### config.mk
export PLATFORM = ihp-sg13g2
export DESIGN_NAME = adpll_loop_ctrl
export DESIGN_NICKNAME = d
export VERILOG_FILES = /design/src/rtl/adpll_pkg.sv /design/src/rtl/adpll_win_acc.sv /design/src/rtl/adpll_loop_ctrl.sv
export SDC_FILE = /design/constraint.sdc
export NUM_CORES = 1
export LEC_CHECK = 0
export ABC_AREA = 1
export BUFFER_PORTS_ARGS = -buffer_cell sg13g2_buf_4
export CAP_MARGIN = 20
export CORE_MARGIN = 22
export CORE_UTILIZATION = 30
export DETAILED_ROUTE_END_ITERATION = 16
export PLACE_DENSITY = 0.52
export REMOVE_ABC_BUFFERS = 1
export SKIP_CTS_REPAIR_TIMING = 1
export SLEW_MARGIN = 40
export SYNTH_ARGS = -nofsm -noshare
export SYNTH_HDL_FRONTEND = slang
export SYNTH_HIERARCHICAL = 1
export SYNTH_SLANG_ARGS = --single-unit
export TNS_END_PERCENT = 5
### constraint.sdc
create_clock -name clk -period 5.4 [get_ports clk]
set_input_delay 1.08 -clock clk [delete_from_list [all_inputs] [get_ports clk]]
set_output_delay 1.08 -clock clk [all_outputs]
set_load 0.05 [all_outputs]
### src/rtl/adpll_pkg.sv
// adpll_pkg: shared encodings and constants
// for the ADPLL loop controller.
package adpll_pkg;

  typedef enum logic [1:0] {
    S_IDLE   = 2'd0,
    S_SEARCH = 2'd1,
    S_TRACK  = 2'd2
  } state_t;

  // Read as 2-bit signed, the encodings are 0, +1 and -1.
  typedef enum logic [1:0] {
    DEC_ZERO = 2'b00,
    DEC_UP   = 2'b01,
    DEC_DN   = 2'b11
  } dec_t;

  localparam int CODE_MAX_DEF  = 128;
  localparam int CODE_INIT_DEF = 64;
  localparam logic [5:0] STEP_INIT = 6'd32;

  function automatic logic signed [8:0] dec_scale(
    input dec_t       d,
    input logic [5:0] mag
  );
    logic signed [8:0] v;
    v = '0;
    unique case (d)
      DEC_UP:  v = $signed({3'b000, mag});
      DEC_DN:  v = -$signed({3'b000, mag});
      default: v = '0;
    endcase
    return v;
  endfunction

endpackage

### src/rtl/adpll_win_acc.sv
// adpll_win_acc: fixed-length window counter and
// saturating up/dn accumulator producing one decision per window.
module adpll_win_acc
  import adpll_pkg::*;
#(
  parameter int WIN   = 16,
  parameter int ACC_W = 6
) (
  input  logic clk,
  input  logic rst_n,
  input  logic i_run,
  input  logic i_up,
  input  logic i_dn,
  output logic o_dv,
  output dec_t o_dec
);

  localparam int CW = $clog2(WIN);
  localparam logic [CW-1:0] LAST = CW'(WIN - 1);
  localparam logic signed [ACC_W:0] SMAX =
    (ACC_W+1)'((1 << (ACC_W - 1)) - 1);
  localparam logic signed [ACC_W:0] SMIN = -SMAX;

  logic [CW-1:0]           r_cnt;
  logic signed [ACC_W-1:0] r_acc;
  logic signed [ACC_W:0]   w_delta;
  logic signed [ACC_W:0]   w_sum;
  logic signed [ACC_W-1:0] w_acc;

  always_comb begin
    w_delta = '0;
    if (i_up && !i_dn)
      w_delta = (ACC_W+1)'(1);
    else if (i_dn && !i_up)
      w_delta = '1;
    w_sum = {r_acc[ACC_W-1], r_acc} + w_delta;
    if (w_sum > SMAX)
      w_acc = SMAX[ACC_W-1:0];
    else if (w_sum < SMIN)
      w_acc = SMIN[ACC_W-1:0];
    else
      w_acc = w_sum[ACC_W-1:0];
  end

  // The last cycle's pulse is folded in before deciding.
  always_comb begin
    o_dv  = i_run && (r_cnt == LAST);
    o_dec = DEC_ZERO;
    if (w_acc[ACC_W-1])
      o_dec = DEC_DN;
    else if (w_acc != '0)
      o_dec = DEC_UP;
  end

  always_ff @(posedge clk or negedge rst_n) begin
    if (!rst_n) begin
      r_cnt <= '0;
      r_acc <= '0;
    end else if (!i_run || r_cnt == LAST) begin
      r_cnt <= '0;
      r_acc <= '0;
    end else begin
      r_cnt <= r_cnt + 1'b1;
      r_acc <= w_acc;
    end
  end

endmodule

### src/rtl/adpll_loop_ctrl.sv
// adpll_loop_ctrl: SAR coarse search then +/-1 tracking
// with lock detection, driving the DCO thermometer code.
module adpll_loop_ctrl
  import adpll_pkg::*;
#(
  parameter int WIN       = 16,
  parameter int ACC_W     = 6,
  parameter int LOCK_WIN  = 4,
  parameter int CODE_INIT = CODE_INIT_DEF,
  parameter int CODE_MAX  = CODE_MAX_DEF
) (
  input  logic       clk,
  input  logic       reset,
  input  logic       enable,
  input  logic       pfd_up,
  input  logic       pfd_dn,
  output logic [7:0] dco_code,
  output logic       lock,
  output logic [1:0] state
);

  localparam int LCW = $clog2(LOCK_WIN + 1);
  localparam logic [LCW-1:0] LFULL = LCW'(LOCK_WIN);
  localparam logic signed [8:0] CMAX = 9'(CODE_MAX);

  state_t            r_state, n_state;
  logic [7:0]        r_code, n_code;
  logic [5:0]        r_step, n_step;
  logic [LCW-1:0]    r_lcnt, n_lcnt;
  dec_t              r_prev, n_prev;
  logic              r_lock, n_lock;

  logic              w_dv;
  dec_t              w_dec;
  logic [5:0]        w_mag;
  logic signed [8:0] w_sum;
  logic [7:0]        w_clamp;

  adpll_win_acc #(
    .WIN   (WIN),
    .ACC_W (ACC_W)
  ) u_win (
    .clk   (clk),
    .rst_n (reset),
    .i_run (enable && (r_state != S_IDLE)),
    .i_up  (pfd_up),
    .i_dn  (pfd_dn),
    .o_dv  (w_dv),
    .o_dec (w_dec)
  );

  always_comb begin
    w_mag = (r_state == S_SEARCH) ? r_step : 6'd1;
    w_sum = $signed({1'b0, r_code}) + dec_scale(w_dec, w_mag);
    if (w_sum < 0)
      w_clamp = 8'd0;
    else if (w_sum > CMAX)
      w_clamp = CMAX[7:0];
    else
      w_clamp = w_sum[7:0];
  end

  always_comb begin
    n_state = r_state;
    n_code  = r_code;
    n_step  = r_step;
    n_lcnt  = r_lcnt;
    n_prev  = r_prev;
    n_lock  = r_lock;
    if (!enable) begin
      n_state = S_IDLE;
      n_code  = 8'(CODE_INIT);
      n_step  = STEP_INIT;
      n_lcnt  = '0;
      n_prev  = DEC_ZERO;
      n_lock  = 1'b0;
    end else begin
      unique case (r_state)
        S_IDLE: begin
          n_state = S_SEARCH;
          n_step  = STEP_INIT;
        end
        S_SEARCH: if (w_dv) begin
          n_code = w_clamp;
          n_step = r_step >> 1;
          if (r_step == 6'd1) begin
            n_state = S_TRACK;
            n_lcnt  = '0;
            n_prev  = DEC_ZERO;
            n_lock  = 1'b0;
          end
        end
        S_TRACK: if (w_dv) begin
          n_code = w_clamp;
          // A repeated nonzero direction means we are still slewing.
          if (w_dec != DEC_ZERO && w_dec == r_prev) begin
            n_lcnt = '0;
            n_lock = 1'b0;
          end else begin
            if (r_lcnt != LFULL)
              n_lcnt = r_lcnt + 1'b1;
            n_lock = (n_lcnt == LFULL);
          end
          if (w_dec != DEC_ZERO)
            n_prev = w_dec;
        end
        default: n_state = S_IDLE;
      endcase
    end
  end

  always_ff @(posedge clk or negedge reset) begin
    if (!reset) begin
      r_state <= S_IDLE;
      r_code  <= 8'(CODE_INIT);
      r_step  <= STEP_INIT;
      r_lcnt  <= '0;
      r_prev  <= DEC_ZERO;
      r_lock  <= 1'b0;
    end else begin
      r_state <= n_state;
      r_code  <= n_code;
      r_step  <= n_step;
      r_lcnt  <= n_lcnt;
      r_prev  <= n_prev;
      r_lock  <= n_lock;
    end
  end

  assign dco_code = r_code;
  assign lock     = r_lock;
  assign state    = r_state;

endmodule

==> results of run 1 <==
registers in the layout (all words and copies together) (netlist names):
name,cells
r_prev,2
u_win/r_acc,6
r_step,6
state,2
lock,1
dco_code,8
r_lcnt,3
u_win/r_cnt,4
worst max-delay path by stage:
stage,start,slack [ps],cells past startpoint,end
finish,pfd_up,1610,29,dco_code[2]
CTS,pfd_up,1590,29,dco_code[4]
global route,pfd_up,1240,30,dco_code[4]
floorplan,pfd_up,1860,31,dco_code[4]
detailed placement,pfd_up,1370,29,dco_code[1]
global placement,pfd_up,1480,29,dco_code[2]
cell type report:
cell class                      instances  area [um2]  share of cell area
Sequential cell                        32        1570               0.371
Multi-Input combinational cell        228        2060               0.488
Timing Repair Buffer                   20         254              0.0601
Inverter                               37         212              0.0502
Clock buffer                            9         131              0.0309
worst max-delay path: cells and delay by family:
| family | cells | cell delay [ps] |
|---|---|---|
| buffers and inverters | 3 | 240 |
| xor gates and xnor gates | 1 | 150 |
| and+or+nand+nor | 22 | 2000 |
| AOI/OAI and AO/OA | 3 | 450 |
power by group:
group	total, mW	internal, mW	switching (mW)
sequential	0.425	0.393	0.0319
clock	0.114	0.0607	0.0524
combinational	0.398	0.158	0.240
per-stage QoR:
step / cell area, um2 / worst slack, ps / utilization
after floorplan: 3840 / 1860 / -
after detailed placement: 4100 / 1370 / 0.330
after global placement: 4100 / 1480 / 0.330
after global routing: 4230 / 1240 / 0.340
final: 4230 / 1610 / 0.340
after CTS: 4230 / 1590 / 0.340
cells by family (layout without fill, tap and decap cells):
family          after synthesis  in the layout  synth area share
simple gates                172            172             0.371
xor+xnor                     22             22            0.0828
flops                        32             32             0.407
compound gates               34             34            0.0809
buf+inv                      38             66            0.0588
per-layer routing:
layer,track usage,up-vias,share of wire
Metal1,-,1030,-
Metal2,0.0826,791,0.51
Metal3,0.0691,15,0.48
Metal4,0,0,0.012
Metal5,0,-,0
cell usage in the layout (no fill, tap or decap), drive strengths merged:
cell	instances
a21o	1
a21oi	13
and2	3
and3	1
buf	29
dfrbpq	32
inv	37
nand2	92
nand2b	7
nand3	17
nand3b	1
nand4	3
nor2	27
nor2b	13
nor3	6
nor4	2
o21ai	20
xnor2	16
xor2	6
==> metrics list, run 1 <==
- Routed Wire Length: roughly 6300 um
* Wire length the detailed router placed on Metal2: 3170 um
- The clock reaches the later pin of the worst-skew pair after 220 ps.
* Hold endpoint: u_win/r_cnt[0]
- Max-cap violations in this run came to 0.
- Slew of the pin with the lowest slew margin: 388 ps
- Post-synthesis instance area: 0.00386 mm2
* H-tree depth: 3
* Via count of the first global-routing pass: between 1500 and 2000
* Initial standard-cell utilization of the core: 0.310
* Worst Hold Launch: u_win/r_cnt[0]
* Top-level port count: 16
- Top fanout value on the critical path: 8
- Most common cell in the synthesized netlist: nand2_1
* Final clock period utilization by the worst path: 0.703
- The first global-routing pass estimated 10300 um of wire.
* Cell count of the worst hold path: 1
- The final layout contains 333 nets.
- Portion of the post-synthesis area used by sequential elements: 0.407
* Detailed-route DRC error count: 0
* DR pass1 iterations: 4
* Final critical delay including setup and external delays: 3790 ps
- The flow ran to the end, and the final reports show no timing, DRC or antenna violations.
* Worst setup SP type: primary input
- IR analysis of the VDD net gives a maximum drop of between 4000 and 5000 uV.
- Maximum clock insertion buffer count: 2
* Amount of wire on Metal4 after detailed routing: 76 um
* End of the worst register-to-register path: dco_code[2]
- In the global route stage, overall resource usage came out at 0.0376.
- Top_reg_cell synth: dfrbpq_1
* CTS tree: done
- Of the cells placed in the final design, the portion with a size suffix greater than 1 is 0.135.
- The worst setup path is captured at a flip-flop.
- Filler-free cell count of the finished design: 326
* Cell types with the highest counts after synthesis: nand2_1, inv_1, dfrbpq_1, nor2_1, o21ai_1
- Total core area: 0.0124 mm2
- Setup violations remaining at the end of the flow were counted as 0.
- The tree is rooted in a buf_4.
- The Yosys step of the flow raised 4 warnings.
* Area contributors post-synth: dfrbpq_1, nand2_1, xnor2_1
* Horizontal die dimension: 157 um
- Entering global routing, the biggest net connects 9 pins.
- Average wire length per cell after detail routing: 19.2 um
- The repair_antennas step left the layout with diodes totalling 0.
* Sum of negative setup slack: 0 ps
- The synthesized design spends more area on one cell type than any other, namely dfrbpq_1.
* Critical path data arrival time: slightly below 4000 ps
- For this run, the top clock speed supported by timing is 264 MHz.
- During placement, the flow inserted port buffers numbering 15.
- Worst r2r path cells: 27
- The number of different library cells used by synthesis comes to 23.
- In this run the mean area of a mapped cell was 12.9 um2.
- The floorplan step set the die height to about 160 um.
- The slowest stage of the critical path belongs to the cell nand3_1.
* Count of pins over their slew limit: 0
- Post-synth top area share: 0.407
- Worst hold-check slack: 267 ps
- The final-report hold violation count is 0.
* Worst Path Class, Setup: in -> reg
- Setup repair after global routing left no endpoint under its margin.
* Gp weighted congestion: between 0.4 and 0.5
- TAP cells: 0
- Max-fanout violation count: 0
* Leakage power figure: 521 nW
* Total power density per cell area: 222 mW/mm2
- By instance count, the cell type seen most on the critical path is nand2_2.
* Vias per cell: 5.63
- Die Outline Area: 0.0248 mm2
* Standard-cell row count: 29
- Clock-pin slew on the worst setup and hold paths: 40 ps
- The area growth from synthesis to layout is 9.60%.
- The number of placed instances, taps included, is 317.
- Cells after Synth: 298
- CTS sink count: 32
- Longest individual stage delay on the worst path: 240 ps
- Via total after detailed routing: 1836
- Total Power Consumption: approximately 940 uW
- # fillers: between 800 and 900
- In this run, synthesis produced a sequential element count of 32.
- Number of antenna violations at the first check in global routing: 0
* Worst reg2reg startpoint: u_win/r_acc[0]
- In this run, CTS created clock tree buffers numbering 9.
- Worst min-delay path class: reg -> reg
- Routed wire length on Metal3: approximately 3000 um
* Slack of the worst reg-to-reg path: roughly 2500 ps
- After the first detailed-routing iteration, the DRC count stood at 60.
- Dpl hpwl: 5140 um
- Overflow after GRT: 0
- On the final layout, the worst clock skew is between 3 and 4 ps.
* Number of nets with antenna violations after detailed routing: 0
* Relative slew margins: 0.845
- For the worst setup path, the data required time is 5500 ps.
No activity file was read; power rests on OpenSTA's default activity.
==> run 2: changes to the inputs <==
- PLACE_DENSITY: 0.52 -> 0.53
- clock period: 5.4 -> 3.45 ns (I/O delays scaled with it)
==> run 2 against run 1 <==
Against the previous run:
- clock power increased by 61%
- design area increased by 1.6%
- largest cell class unchanged
- critical endpoint unchanged
- count of clock-buffer cells in the layout unchanged
- routed wire length increased by 3.7%
==> metrics list, run 2 (synthesis gave the netlist of run 1 again) <==
- The startpoint identified for the worst hold timing path is u_win/r_cnt[0].
- Relative area change from synthesis to final layout: 11.3%
- Worst reg2reg startpoint: u_win/r_acc[1]
- Buffers inserted during clock tree synthesis total 9.
- Data on the critical path is required at its endpoint by 3550 ps.
- In this run, the number of DRC markers left after iteration 0 of detailed routing was 70.
* Maximum number of pins on one net before global-route repair: 9
* Slew of the pin with the lowest slew margin: about 330 ps
- The max-fanout violation count was 0.
- In this run the remaining antenna-violating nets after routing total 0.
* Average wire length per cell after detail routing: 19.5 um
- The share of total power dissipated in the clock network is 0.124.
- Of the total power, combinational logic draws 0.426.
- Leading cell types in the layout, fill and taps excluded: nand2_1, inv_1, dfrbpq_1
- The worst register-to-register path has a setup slack of 780 ps.
- Summed over all nets, the half-perimeter wirelength after detailed placement is 5130 um.
- The via count of the first global-routing pass was 1907.
- Of the available clock period, the critical path in the final layout requires 0.913.
- Worst-skew pair later-pin latency: approximately 220 ps
* Net switching power of the design: 519 uW
* End of the worst register-to-register path: dco_code[2]
* Fin area: 0.00429 mm2
- For this run, the share of the core covered by cells in the final layout is 0.346.
* Horizontal die dimension: approximately 160 um
* Critical path data arrival time: 3250 ps
- Top fanout value on the critical path: 6
* Via total after detailed routing: 1863
- 0 antenna diodes ended up in the layout.
- CTS sink count: 32
* Clock root cell: buf_4
- Relative slew margins: 0.868
* Number of flip-flops in the largest register: 8
- Maximum clock insertion buffer count: 2
- The die covers 0.0248 mm2.
- For this configuration, the core starts out at a cell density of 0.310.
- H-tree depth: 3
* Cell count of the worst hold path: 1
- Final Hold Violating Endpoints: 0
- Final setup violation count: 0
- The first global-routing pass estimated 10600 um of wire.
* Hold endpoint: u_win/r_cnt[0]
* Slowest stage cell on the critical path: xnor2_1
* Max capacitance violation total: 0
* Total internal power: approximately 960 uW
- The floorplan has 29 rows.
- The final layout contains 341 nets.
* Status: completed
- On the worst path, the slowest cell contributes a delay of about 150 ps.
* Worst min-delay path class: reg -> reg
- Endpoint class of the critical path: flip-flop
* Routed Wire Length: 6510 um
- CTS tree: done
- Vias per cell: 5.58
* Final setup skew: 8.15 ps
- Die boundary height: 157 um
* Gp weighted congestion: 0.477
- Worst r2r path cells: 30
- Worst setup SP type: primary input
- The worst setup path is of the in -> reg kind.
- Fraction of final layout cells with drive strength greater than 1: 0.138
* Total core area: 0.0124 mm2
- Clock-pin slew was measured on the worst setup and hold paths at 40 ps.
- The clock period could shrink to 3150 ps.
* IR drop worst, VDD: 4290 uV
* Number of buffer cells added on primary ports: 15
- In this run the static leakage power is 517 nW.
* Total power density per cell area: around 340 mW/mm2
- Leaving out fill and tap cells, the most frequent cell in the layout is nand2_1.
- After detailed placement, the total cell area comes to 0.00412 mm2.
* Count of pins over their slew limit: 0
- Tot GR Track Use: 0.0376
- Counting stages on the worst path, the most repeated cell is nand2_2.
- Summed over all layers, the global routing overflow is 0.
- 16 I/O pins were placed.
- TAP cells: 0
* DR pass1 iterations: 4
* Max Clock Freq: approximately 320 MHz
* Detailed-route DRC error count: 0
- Proportion of total power due to net switching: 0.350
- The share of total power dissipated in sequential elements is 0.450.
- Number of antenna violations at the first check in global routing: 0
[run 2: through the flow]
step	std cells	hold WS, ps	setup WS (ps)	setup TNS (ps)	power, mW
3_5_place_dp	321	259	95.4	0	1.31
6_report	334	269	301	0	1.48
5_1_grt	334	275	-18.1	-29.0	1.58
3_3_place_gp	321	257	128	0	1.31
4_1_cts	330	271	314	0	1.50
2_1_floorplan	297	245	302	0	1.14
[run 2: layout make-up]
| type | count | area [um2] |
|---|---|---|
| Fill cell | 852 | 8120 |
| Multi-Input combinational cell | 228 | 2060 |
| Sequential cell | 32 | 1570 |
| Timing Repair Buffer | 28 | 319 |
| Inverter | 37 | 214 |
| Clock buffer | 9 | 131 |
[run 2: power groups by stage]
stage               Sequential [mW]  Clock (mW)  Combinational, mW
finish                        0.666       0.183              0.631
global placement              0.673           0              0.639
CTS                           0.668       0.191              0.638
floorplan                     0.733           0              0.410
detailed placement            0.674           0              0.635
global route                  0.676       0.203              0.702
[run 2: worst max path at each step]
stage	start	depth (start not counted)	slack [ps]	end
floorplan	pfd_up	31	300	dco_code[4]
global placement	pfd_up	27	130	dco_code[3]
detailed placement	pfd_up	30	100	dco_code[4]
CTS	pfd_up	30	310	dco_code[2]
global route	pfd_up	33	-20	dco_code[2]
finish	pfd_up	33	300	dco_code[2]
[run 2: layer usage]
layer | share of wire | wire [um] | track usage | vias up
Metal5 | 0 | 0 | 0 | -
Metal4 | 0.016 | 101 | 0 | 0
Metal3 | 0.47 | 3030 | 0.0658 | 22
Metal2 | 0.52 | 3380 | 0.0870 | 803
Metal1 | - | - | - | 1038
[run 2: critical path, delay by kind of cell]
| family | cells | cell delay [ps] |
|---|---|---|
| AOI/OAI and AO/OA | 4 | 470 |
| xor gates and xnor gates | 1 | 150 |
| buffers and inverters | 3 | 140 |
| and+or+nand+nor | 25 | 1790 |
==> run 3: changes to the inputs <==
- ABC_AREA: 1 -> 0
- GPL_ROUTABILITY_DRIVEN: unset -> 0
==> run 3 against run 2 <==
Against the previous run:
- first-iteration DRC count increased by 69%
- combinational power decreased by 79%
- hold slack improved by 44 ps
- largest power group unchanged
==> metrics list, run 3 <==
- The most common cell in the synthesized netlist is nor2_1.
- H-tree depth: 3
- Max capacitance violation total: 0
- Buffers inserted during clock tree synthesis total 9.
- Crit-path cells: buf_4 > nand2b_1 > nor3_2 > mux2_1 > a21oi_1 > or2_1 > inv_1 > or4_1 > nand4_1 > or2_1 > nand4_1 > nand2_1 > or2_1 > a221oi_1 > buf_8 > nand4_1 > nand3_1
- DR pass1 iterations: 4
- Entering global routing, the biggest net connects 9 pins.
* Cells after Synth: 352
- STA classifies the critical path startpoint as a primary input.
* Slew of the pin with the lowest slew margin: 425 ps
- The worst setup path is captured at a flip-flop.
- The cell sitting at the root of the clock tree is a buf_4.
- In the detailed route, the total length drawn on Metal4 is 84 um.
- Total Power Consumption: 839 uW
- At the end of the flow the core is filled with cells to 0.336.
- Longest individual stage delay on the worst path: 400 ps
* Area contributors post-synth: dfrbpq_1, o21ai_1, nor2_1
* Least setup slack across all paths after layout: roughly 250 ps
* Tot GR Track Use: 0.0455
- Leading cell types in the layout, fill and taps excluded: nor2_1, o21ai_1, dfrbpq_1
- The register with the most flip-flops in the layout has 8 of them.
* Routed wire length on Metal3: approximately 4200 um
* Compound-Gate Fraction of Synth Area: 0.187
- The max-fanout violation count came to 0.
- Cell types with the highest counts after synthesis: nor2_1, o21ai_1, dfrbpq_1, nand2_1
* Count of pins over their slew limit: 0
- Among all stages on the critical path, the largest delay is contributed by a221oi_1.
- The startpoint identified for the worst register-to-register timing path is u_win/r_acc[1].
- Setup repair after global routing missed its margin: no
* Final setup skew: ~9.3 ps
- In the final routing, the length of wire on Metal2 measures 4910 um.
- After floorplanning, the core was sized to cover 0.0150 mm2.
- The average instance in the mapped netlist occupies 13.3 um2.
- Cell type with the largest total area after synthesis: dfrbpq_1
* Initial standard-cell utilization of the core: 0.311
- In this run the tool buffered the top-level ports with 15 buffer cells.
- The library cell used most frequently in the layout, excluding fill and tap cells, is nor2_1.
- In this run the worst hold path is classified as reg -> reg.
- The Yosys step of the flow raised 4 warnings.
- Compared with the post-synthesis result, the final layout area differs by 8.19%.
- The design received a total of 0 well taps at floorplan.
- Final Net Count: 393
* Top fanout value on the critical path: 8
- Setup violations remaining at the end of the flow were counted as 0.
- Horizontal die dimension: 169 um
* Sum of negative setup slack: 0 ps
* Portion of netlist area occupied by mux cells: 0.0198
- Top_reg_cell synth: dfrbpq_1
- The clock net in this run drives a total of 32 sinks.
- Fraction of final layout cells with drive strength greater than 1: 0.109
- Final clock period utilization by the worst path: 0.926
- Xor-xnor portion of the synthesized cell area: 0.0373
- Pin placement for this block handled 16 I/O pins.
- In this run, distinct cell masters in the synthesized netlist total 37.
- Wire length of the first global-routing pass: ~15000 um
- Die boundary height: 169 um
- Placement Setup Slack: 67.0 ps
* Portion of the post-synthesis area used by sequential elements: 0.336
* Final Hold Violating Endpoints: 0
* Leakage power figure: 635 nW
* Number of nets with antenna violations after detailed routing: 0
- Dpl hpwl: 6930 um
- Standard-cell row count: 32
* Critical path data arrival time: 3300 ps
* Number of storage elements in the synthesis netlist: 32
- Maximum clock insertion buffer count: 2
- Tracing the worst setup path back leads to its startpoint at pfd_dn.
- Detailed Route Iter0 Violations: around 120
- Post-synthesis instance area: around 0.0047 mm2
- The startpoint identified for the worst hold timing path is r_prev[0].
- TritonCTS built the clock tree.
* Detailed-route DRC error count: 0
- Via total after detailed routing: 2539
- Top routing layer in use: Metal4
- Relative slew margins: 0.830
- The number of antenna violations at the first check in global routing was 0.
- Vias per cell: 6.58
- Clock-pin slew on the worst setup and hold paths: 40 ps
- Worst Path Class, Setup: in -> reg
- Of the total synthesized cell area, the portion taken by AND, OR, NAND and NOR gates is 0.347.
* Overflow after GRT: 0
- IR drop worst, VDD: 1750 uV
* Average wire length per cell after detail routing: 23.7 um
- Largest family of logic cells by synthesized area: simple AND/OR/NAND/NOR gates
* Worst-skew pair later-pin latency: ~230 ps
- Antenna diode count: 0
- Critical Path RT: roughly 3600 ps
* Max Clock Freq: between 300 and 400 MHz
- The die covers 0.0285 mm2.
- The clock period could shrink to 3200 ps.
- The flow ran to the end, and the final reports show no timing, DRC or antenna violations.
- Post-synth top area share: 0.336
- In this run the power density over the cells is 166 mW/mm2.
- The via count of the first global-routing pass was 2588.
- After detailed routing, the total wire length is 9170 um.
[run 3: cell types whose count changed after synthesis, moves of 6 or more]
cell / previous run / this run
inv_1: 35 / 28
nand2_1: 78 / 31
buf_1: 0 / 6
o21ai_1: 20 / 34
nor2_1: 24 / 37
xnor2_1: 16 / 9
nand4_1: 3 / 14
a221oi_1: 0 / 7
nand2_2: 14 / 0
a22oi_1: 0 / 19
nand3_1: 17 / 28
[run 3: path summary, 6_finish.rpt]
| path | to | slack [ps] | cells after the start |
|---|---|---|---|
| min reg2reg | r_prev[0] | 310 | 2 |
| max in group asynchronous | r_step[0] | 2290 | 3 |
| max | dco_code[0] | 250 | 17 |
| min | r_prev[0] | 310 | 2 |
| min in group asynchronous | u_win/r_acc[3] | 680 | 1 |
| max reg2reg | dco_code[0] | 450 | 16 |
[run 3: worst max-delay path, delay by kind of cell]
kind            cells  cell delay (ps)
compound gates      2              460
buf+inv             3              400
mux                 1              140
simple gates       11             1630
[run 3: kinds of logic after synthesis]
kind of cell | count (synthesis)
simple gates | 174
compound gates | 85
xor+xnor | 12
mux | 5
flops | 32
buf+inv | 44
[run 3: final cells by class]
class / count / area, um2
multi-input combinational: 276 / 2760
sequential: 32 / 1570
inverter: 28 / 152
fill: 1022 / 9980
clock buffer: 9 / 131
timing repair buffer: 41 / 441
[run 3: power by group]
part           switching [mW]  total [mW]  internal, mW
registers             0.00580       0.514         0.508
logic                  0.0808       0.132        0.0513
clock network          0.0965       0.193        0.0954
total                   0.183       0.839         0.655
[run 3: metal layers]
| metal | up-vias | global-route usage |
|---|---|---|
| Metal1 | 1347 | - |
| Metal2 | 1170 | 0.111 |
| Metal3 | 22 | 0.0747 |
| Metal4 | 0 | 0 |
| Metal5 | - | 0 |
[run 3: stage by stage]
step,area [um2],hold slack (ps),cells
after floorplan,4480,282,336
after global placement,4920,301,377
after detailed placement,4920,306,377
after CTS,5050,313,386
after global routing,5050,324,386
final,5050,312,386
